$ cat src/rtl/inst_loader.sv
// -----------------------------------------------------------------------------
// inst_loader
//
// Boot-time program loader. Receives a byte stream over a valid/ready
// handshake, assembles little-endian 32-bit instruction words and writes them
// to consecutive word addresses of the instruction RAM, starting at 0. The
// core is held in reset until the declared number of words has been written.
//
// Stream format: 16-bit length N (low byte first), then N words of 4 bytes,
// least-significant byte first.
//
// Parameters:
//   ADDR_W     word-address width of the instruction RAM
//   MAX_WORDS  largest accepted program length in words (<= 2**ADDR_W)
//
// Ports:
//   clk         system clock, rising edge
//   reset       synchronous, active-high reset
//   start       single-cycle load request (honoured in IDLE, DONE, ERR)
//   byte_valid  byte_data is valid this cycle
//   byte_data   incoming stream byte
//   byte_ready  loader accepts a byte this cycle (LEN0, LEN1, DATA)
//   mem_we      instruction RAM write enable, one cycle per word
//   mem_addr    byte address of the word being written
//   mem_wdata   assembled instruction word
//   cpu_hold    holds the core in reset; low only after a successful load
//   busy        a load is in progress
//   done        the load completed successfully
//   error       the declared length exceeded MAX_WORDS
//   word_count  words written in the current or last load
// -----------------------------------------------------------------------------
module inst_loader #(
  parameter int ADDR_W    = 10,
  parameter int MAX_WORDS = 1024
) (
  input  logic              clk,
  input  logic              reset,
  input  logic              start,
  input  logic              byte_valid,
  input  logic [7:0]        byte_data,
  output logic              byte_ready,
  output logic              mem_we,
  output logic [31:0]       mem_addr,
  output logic [31:0]       mem_wdata,
  output logic              cpu_hold,
  output logic              busy,
  output logic              done,
  output logic              error,
  output logic [ADDR_W:0]   word_count
);

  typedef enum logic [2:0] {
    S_IDLE,
    S_LEN0,
    S_LEN1,
    S_DATA,
    S_WRITE,
    S_DONE,
    S_ERR
  } state_e;

  localparam logic [15:0] MAX_LEN = 16'(MAX_WORDS);

  state_e            state_q;
  logic [15:0]       len_q;
  logic [1:0]        byte_idx_q;
  logic [31:0]       word_q;
  logic [ADDR_W:0]   word_count_q;

  logic              take;
  logic [15:0]       len_d;
  logic [ADDR_W:0]   word_count_d;

  // A byte moves only in the byte-accepting states; byte_ready depends on
  // state alone, so there is no input-to-output combinational path.
  assign byte_ready   = (state_q == S_LEN0) || (state_q == S_LEN1) || (state_q == S_DATA);
  assign take         = byte_valid && byte_ready;
  // Full length as it will be once the high byte in LEN1 is captured.
  assign len_d        = {byte_data, len_q[7:0]};
  assign word_count_d = word_count_q + 1'b1;

  // All outputs are decoded from registered state.
  assign mem_we     = (state_q == S_WRITE);
  assign mem_addr   = 32'({word_count_q, 2'b00});
  assign mem_wdata  = word_q;
  assign cpu_hold   = (state_q != S_DONE);
  assign busy       = (state_q == S_LEN0) || (state_q == S_LEN1) ||
                      (state_q == S_DATA) || (state_q == S_WRITE);
  assign done       = (state_q == S_DONE);
  assign error      = (state_q == S_ERR);
  assign word_count = word_count_q;

  // NOTE: sequential state uses non-blocking assignments so every register
  // samples the pre-edge values of the others, independent of statement order.
  always_ff @(posedge clk) begin
    if (reset) begin
      state_q      <= S_IDLE;
      len_q        <= '0;
      byte_idx_q   <= '0;
      word_q       <= '0;
      word_count_q <= '0;
    end else begin
      unique case (state_q)
        S_IDLE, S_DONE, S_ERR: begin
          if (start) begin
            state_q      <= S_LEN0;
            byte_idx_q   <= '0;
            word_count_q <= '0;
          end
        end

        S_LEN0: begin
          if (take) begin
            len_q[7:0] <= byte_data;
            state_q    <= S_LEN1;
          end
        end

        S_LEN1: begin
          if (take) begin
            len_q[15:8] <= byte_data;
            if (len_d == 16'd0)        state_q <= S_DONE;
            else if (len_d > MAX_LEN)  state_q <= S_ERR;
            else                       state_q <= S_DATA;
          end
        end

        S_DATA: begin
          if (take) begin
            word_q[{byte_idx_q, 3'b000} +: 8] <= byte_data;
            byte_idx_q <= byte_idx_q + 2'd1;
            if (byte_idx_q == 2'd3) state_q <= S_WRITE;
          end
        end

        S_WRITE: begin
          // The write happens during this cycle; the count advances after it.
          word_count_q <= word_count_d;
          if (16'(word_count_d) == len_q) state_q <= S_DONE;
          else                            state_q <= S_DATA;
        end

        default: state_q <= S_IDLE;
      endcase
    end
  end

endmodule
$ cat config.mk
export PLATFORM = asap7
export DESIGN_NAME = inst_loader
export DESIGN_NICKNAME = d
export VERILOG_FILES = /design/src/rtl/inst_loader.sv
export SDC_FILE = /design/constraint.sdc
export NUM_CORES = 1
export LEC_CHECK = 0
export BUFFER_PORTS_ARGS = -buffer_cell BUFx2_ASAP7_75t_R
export CORE_AREA = 1 1 12.3 9.2
export CORNER = BC
export DETAILED_ROUTE_END_ITERATION = 8
export DIE_AREA = 0 0 13.3 10.2
export PLACE_DENSITY = 0.82
export RECOVER_POWER = 100
export SYNTH_ARGS = -nofsm -noshare
export SYNTH_HDL_FRONTEND = slang
export SYNTH_SLANG_ARGS = --single-unit
$ cat constraint.sdc
# times in ps, capacitances in fF
create_clock -name clk -period 490 [get_ports clk]
set_input_delay 98 -clock clk [delete_from_list [all_inputs] [get_ports clk]]
set_output_delay 98 -clock clk [all_outputs]
set_load 2 [all_outputs]
Word-level counts from Yosys, hierarchy flattened

Index checks and enable logic that the tools add are counted.

Bits in registers: 64
Output and inout port bits: 81
Logic and storage cells: 56

$add $sub $neg: 3
Order comparisons: 1
Equality and inequality tests: 14
Shifts and indexed selects: 2
Muxes and demuxes: 15
Reductions and logical operators: 15

Operator list:

| operator                                             | count |
|---|---|
| bitwise mux 32 bit                                   | 1 |
| variable shift 8 x 7 -> 32 bit, first input constant | 1 |
| indexed part select 8 x 7 -> 32 bit                  | 1 |
| 2-to-1 mux 3 bit                                     | 8 |
| case mux 11 bit (2 select lines)                     | 1 |
| equality test 11 x 16 -> 1 bit                       | 1 |
| > comparator 16 x 11 -> 1 bit, second input constant | 1 |
| logical NOT 16 bit                                   | 1 |
| case mux 3 bit (5 select lines)                      | 1 |
| adder 11 x 1 -> 11 bit, second input constant        | 1 |
| 2-to-1 mux 11 bit                                    | 1 |
| equality test 3 bit, second input constant           | 3 |
| != test 2 bit, second input constant                 | 4 |
| AND reduction 2 bit                                  | 4 |
| negation 5 -> 7 bit                                  | 1 |
| equality test 3 x 2 -> 1 bit, second input constant  | 2 |
| AND reduction 5 bit                                  | 1 |
| 2-to-1 mux 2 bit                                     | 2 |
| case mux 2 bit (2 select lines)                      | 1 |
| nonzero test 2 bit                                   | 2 |
| equality test 3 x 1 -> 1 bit, second input constant  | 1 |
| logical NOT 3 bit                                    | 1 |
| logical OR 1 bit                                     | 3 |
| != test 3 bit, second input constant                 | 1 |
| other kinds (6)                                      | 6 |

Longest topological paths before layout

Depth in word-level cells: 6
Depth in mapped cells: 9
Gate-level depth less buffers: 7

Worst setup path after synthesis

Ideal clock, no wire load.

Path type: register to output
From: register state_q[0]
To: output port busy
Data arrival time: 139.8 ps
Slack: 252.2 ps
Stages on the path, launching flop included: 6
Path through: DFFHQNx1 > BUFx4f > NAND2x1 > OR2x2 > INVx1 > OR2x2

Elaborated cells on any way between the ends: 7
Classes of those cells: eq/ne: 4; reduce/logical: 3

RTL lines:

| element                  | RTL line | text |
|---|---|---|
| start: declaration       | 64       | `state_e state_q;` |
| start signal: assignment | 97       | `state_q <= S_IDLE;` |
| start signal: assignment | 106      | `state_q <= S_LEN0;` |
| start signal: assignment | 115      | `state_q <= S_LEN1;` |
| equality test 3 bit      | -        |  |
| named net mem_we         | 42       | `output logic mem_we,` |
| logical OR 1 bit         | 88       | `(state_q == S_DATA) \|\| (state_q == S_WRITE);` |
| end: declaration         | 46       | `output logic busy,` |

The timed path passes the listed nets, and every way through them passes these cells.

Worst setup path after layout

From: register state_q[0]
To: output port busy

Longest elaborated chain between the ends: 4
Elaborated cells on any way between the ends: 7
Classes of those cells: eq/ne: 4; reduce/logical: 3

Ends and longest elaborated chain:

| element                                                                             | RTL line | text |
|---|---|---|
| equality test 3 x 1 -> 1 bit / equality test 3 x 2 -> 1 bit (equally long branches) | 87       | `assign busy = (state_q == S_LEN0) \|\| (state_q == S_LEN1) \|\|` |
| logical OR 1 bit (2 in a row)                                                       | 87       |  |
| logical OR 1 bit *                                                                  | 88       |  |

Every way passes the cells marked *; elsewhere a longest branch is shown, timed or not.

==> results by group <==
Clocking
  • Clock root buffer: BUFx4
  • Clock tree buffer depth: 2
  • Post-CTS resize count: 0
  • # clock sinks: 64
  • Htree depth: 3
  • Number of hold buffers added after cts: 0
  • Post-CTS setup buffer count: 0
  • Worst-Skew Late Latency: 46 ps
  • Clock buffer count from CTS: 9
  • Worst-path clk slew: 17 ps
  • CTS tree: built

Floorplanning
  • # IOs: 93
  • Die area: 136 um2
  • Initial Util: 56.7%
  • Die X: 13.3 um
  • Core Area: 91.0 um2
  • # rows: 30
  • Die height: 10.2 um

Timing
  • Clock Skew: 2.94 ps
  • Final Max Slew Viols: 0
  • Setup TNS: 0 ps
  • RSZ-0062 raised after global routing: no
  • Hold Fails Final Rpt: 0
  • Tmin final: 354 ps
  • Worst relative slew slack: 33.4%
  • Hold WS: 50.4 ps
  • # setup viols final: 0
  • Worst Max-Slew Pin Slew: 213 ps
  • Achievable frequency: 2830 MHz
  • Crit share post-route: 72.2%

Layout
  • Layout Utilization: 62.9%
  • Commonest non-fill, non-tap cell in the layout: BUFx2
  • Fillers: 470
  • Area growth syn-to-layout: 10.9%
  • Antenna cells: 0
  • Highest-count cells in the layout ignoring fill and taps: BUFx2 (72), DFFHQNx1 (64), INVx1 (62), NAND2x1 (60), OA211x2 (52)
  • Share of layout cells above drive strength 1: 39.0%
  • # nets final: 481

Worst setup path
  • Worst-path maximum fanout: 13
  • Reg-to-Reg Start: state_q[0]
  • Crit. End Element: output pin
  • Reg2reg path depth: 6
  • Startpoint Class: flip-flop
  • R2R Path End: mem_wdata[3]
  • Crit path required time: 392 ps
  • Arrival @ worst endpoint: 256 ps
  • R2R setup slack: 236 ps
  • Setup CP Type: reg2out

Route
  • Pre-antenna DRT Iters: 4
  • # DRC: 0
  • Vias per cell: 7.04
  • DR vias: 3762
  • DR WL/cell: 1.93 um
  • Post-route ant nets: 0
  • Initial DRC Count: 109
  • Final wirelength: 1030 um

Synth
  • Compound-cell area share of the yosys netlist: 22.6%
  • Top_reg_cell synth: DFFHQNx1
  • Yosys reg bits: 64
  • Xor-xnor portion of the synthesized cell area: 5.32%
  • Area fraction of the dominant cell type after synthesis: 36.2%
  • Syn_area_per_cell: 0.121 um2
  • Synthesized instance count: 427
  • Distinct cell type count after synthesis: 39
  • Sequential-to-total area share from yosys stat: 36.2%
  • Ys Warns: 1
  • Post-synth ARST share: 0%
  • Post-synthesis adder-cell area fraction: 0%
  • Area leader, netlist: DFFHQNx1
  • Synth top area cells: DFFHQNx1 (36%), OA211x2 (12%), NAND2x1 (10%), BUFx2 (6.9%), INVx1 (5.3%)
  • Largest family of logic cells by synthesized area: compound AO/OA/AOI/OAI gates
  • Simple-gate share of the synthesized area: 21.5%
  • Mapped cell area: 51.6 um2

GRT
  • Largest net degree at the start of global routing: 53
  • First-pass GRT wire length: 1610 um
  • Overall Global Routing Usage: 9.32%
  • Vias in the first global route: 3469
  • Remaining Overflow, GRT: 0

Power
  • LEAKAGE: 37.4 nW
  • PD cells: 11900 nW/um2
  • Internal power: 0.468 mW
  • Sequential power share: 38.2%
  • Clk pwr share: 30.1%
  • Sw frac: 31.3%
  • Sw power: 0.213 mW
  • Worst IR Drop VDD: 9.32 mV
  • Gate power share: 31.8%

Placement
  • Placer's final routability congestion estimate: 0.539
  • # port buffers: 71
  • DP Wirelength: 741 um

Worst hold path
  • HP Class: reg2reg
  • WHS Path Cells: 2
  • Endpoint of the worst hold path: word_count[10]
  • Hold path startpoint: word_count[10]

Status
  • Status: finished clean

Job
  • Max Cap Violations: 0
-- power by group through the flow --
stage	Sequential (mW)	Combinational [mW]	Clock (mW)
floorplan	0.252	0.213	0
global route	0.262	0.225	0.212
finish	0.260	0.217	0.205
detailed placement	0.267	0.214	0
CTS	0.260	0.215	0.207
global placement	0.267	0.211	0
-- flip-flops by register name (all words and copies together), names as in the netlist --
name and count:
byte_idx_q 2, mem_wdata 32, len_q 16, word_count 11
state_q 3
-- Yosys cell counts (2+ instances only) --
cell      number
AND2x2         7
OR4x1          6
OAI22x1        2
AND4x1         6
AO21x1        23
AND3x1         7
OA21x2         6
XOR2x2         5
OR2x2          8
OR3x1         11
BUFx3          8
XNOR2x2       11
INVx1         62
DFFHQNx1      64
OA211x2       52
OAI21x1        3
BUFx4f         2
AOI21x1       11
NOR2x1         6
NAND2x1       60
BUFx2         49
-- cell type report --
class | instances | area, um2 | area share, %
Multi-Input combinational cell | 240 | 25.5 | 44.6
Sequential cell | 64 | 18.7 | 32.6
Timing Repair Buffer | 71 | 5.18 | 9.05
Inverter | 62 | 2.71 | 4.74
Clock buffer | 15 | 2.36 | 4.13
Tap cell | 60 | 1.75 | 3.06
Tie cell | 21 | 0.919 | 1.61
Clock inverter | 1 | 0.102 | 0.178
-- stage by stage --
stage	worst slack, ps	instances	power, mW	cell area, um2
after floorplan	252	447	0.465	52.4
after global placement	191	518	0.478	54.7
after detailed placement	186	518	0.482	54.7
after CTS	139	534	0.682	57.2
after global routing	129	534	0.699	57.2
final	136	534	0.682	57.2
-- metal layers --
layer | routed length (um) | global-route usage, % | vias to the layer above
M6 | 0 | 0 | 0
M2 | 388 | 21.4 | 1991
M5 | 55 | 3.83 | 2
M4 | 110 | 3.20 | 71
M1 | - | - | 1448
M7 | 0 | 0 | -
M3 | 476 | 17.3 | 250
-- worst max-delay path, cell delays in order, from the launching register on --
cell and delay (ps):
DFFHQNx1 64, NAND2x1 30, OR2x2 35, INVx1 35, OR2x2 26, BUFx2 15
-- worst max-delay path by stage --
stage          startpoint      endpoint  slack [ps]
2_1_floorplan  state_q[0]          busy         252
6_report       state_q[0]          busy         136
4_1_cts        state_q[0]          busy         139
5_1_grt        state_q[0]          busy         129
3_5_place_dp        reset  mem_wdata[7]         186
3_3_place_gp        reset  mem_wdata[4]         191
-- kinds of logic (layout without fill, tap and decap cells) --
group	count (synthesis)	count (layout)
compound gates	103	103
xor+xnor	17	17
buf+inv	122	149
flops	64	64
other cells	1	21
simple gates	120	120
Power figures use the tool's default switching activity.
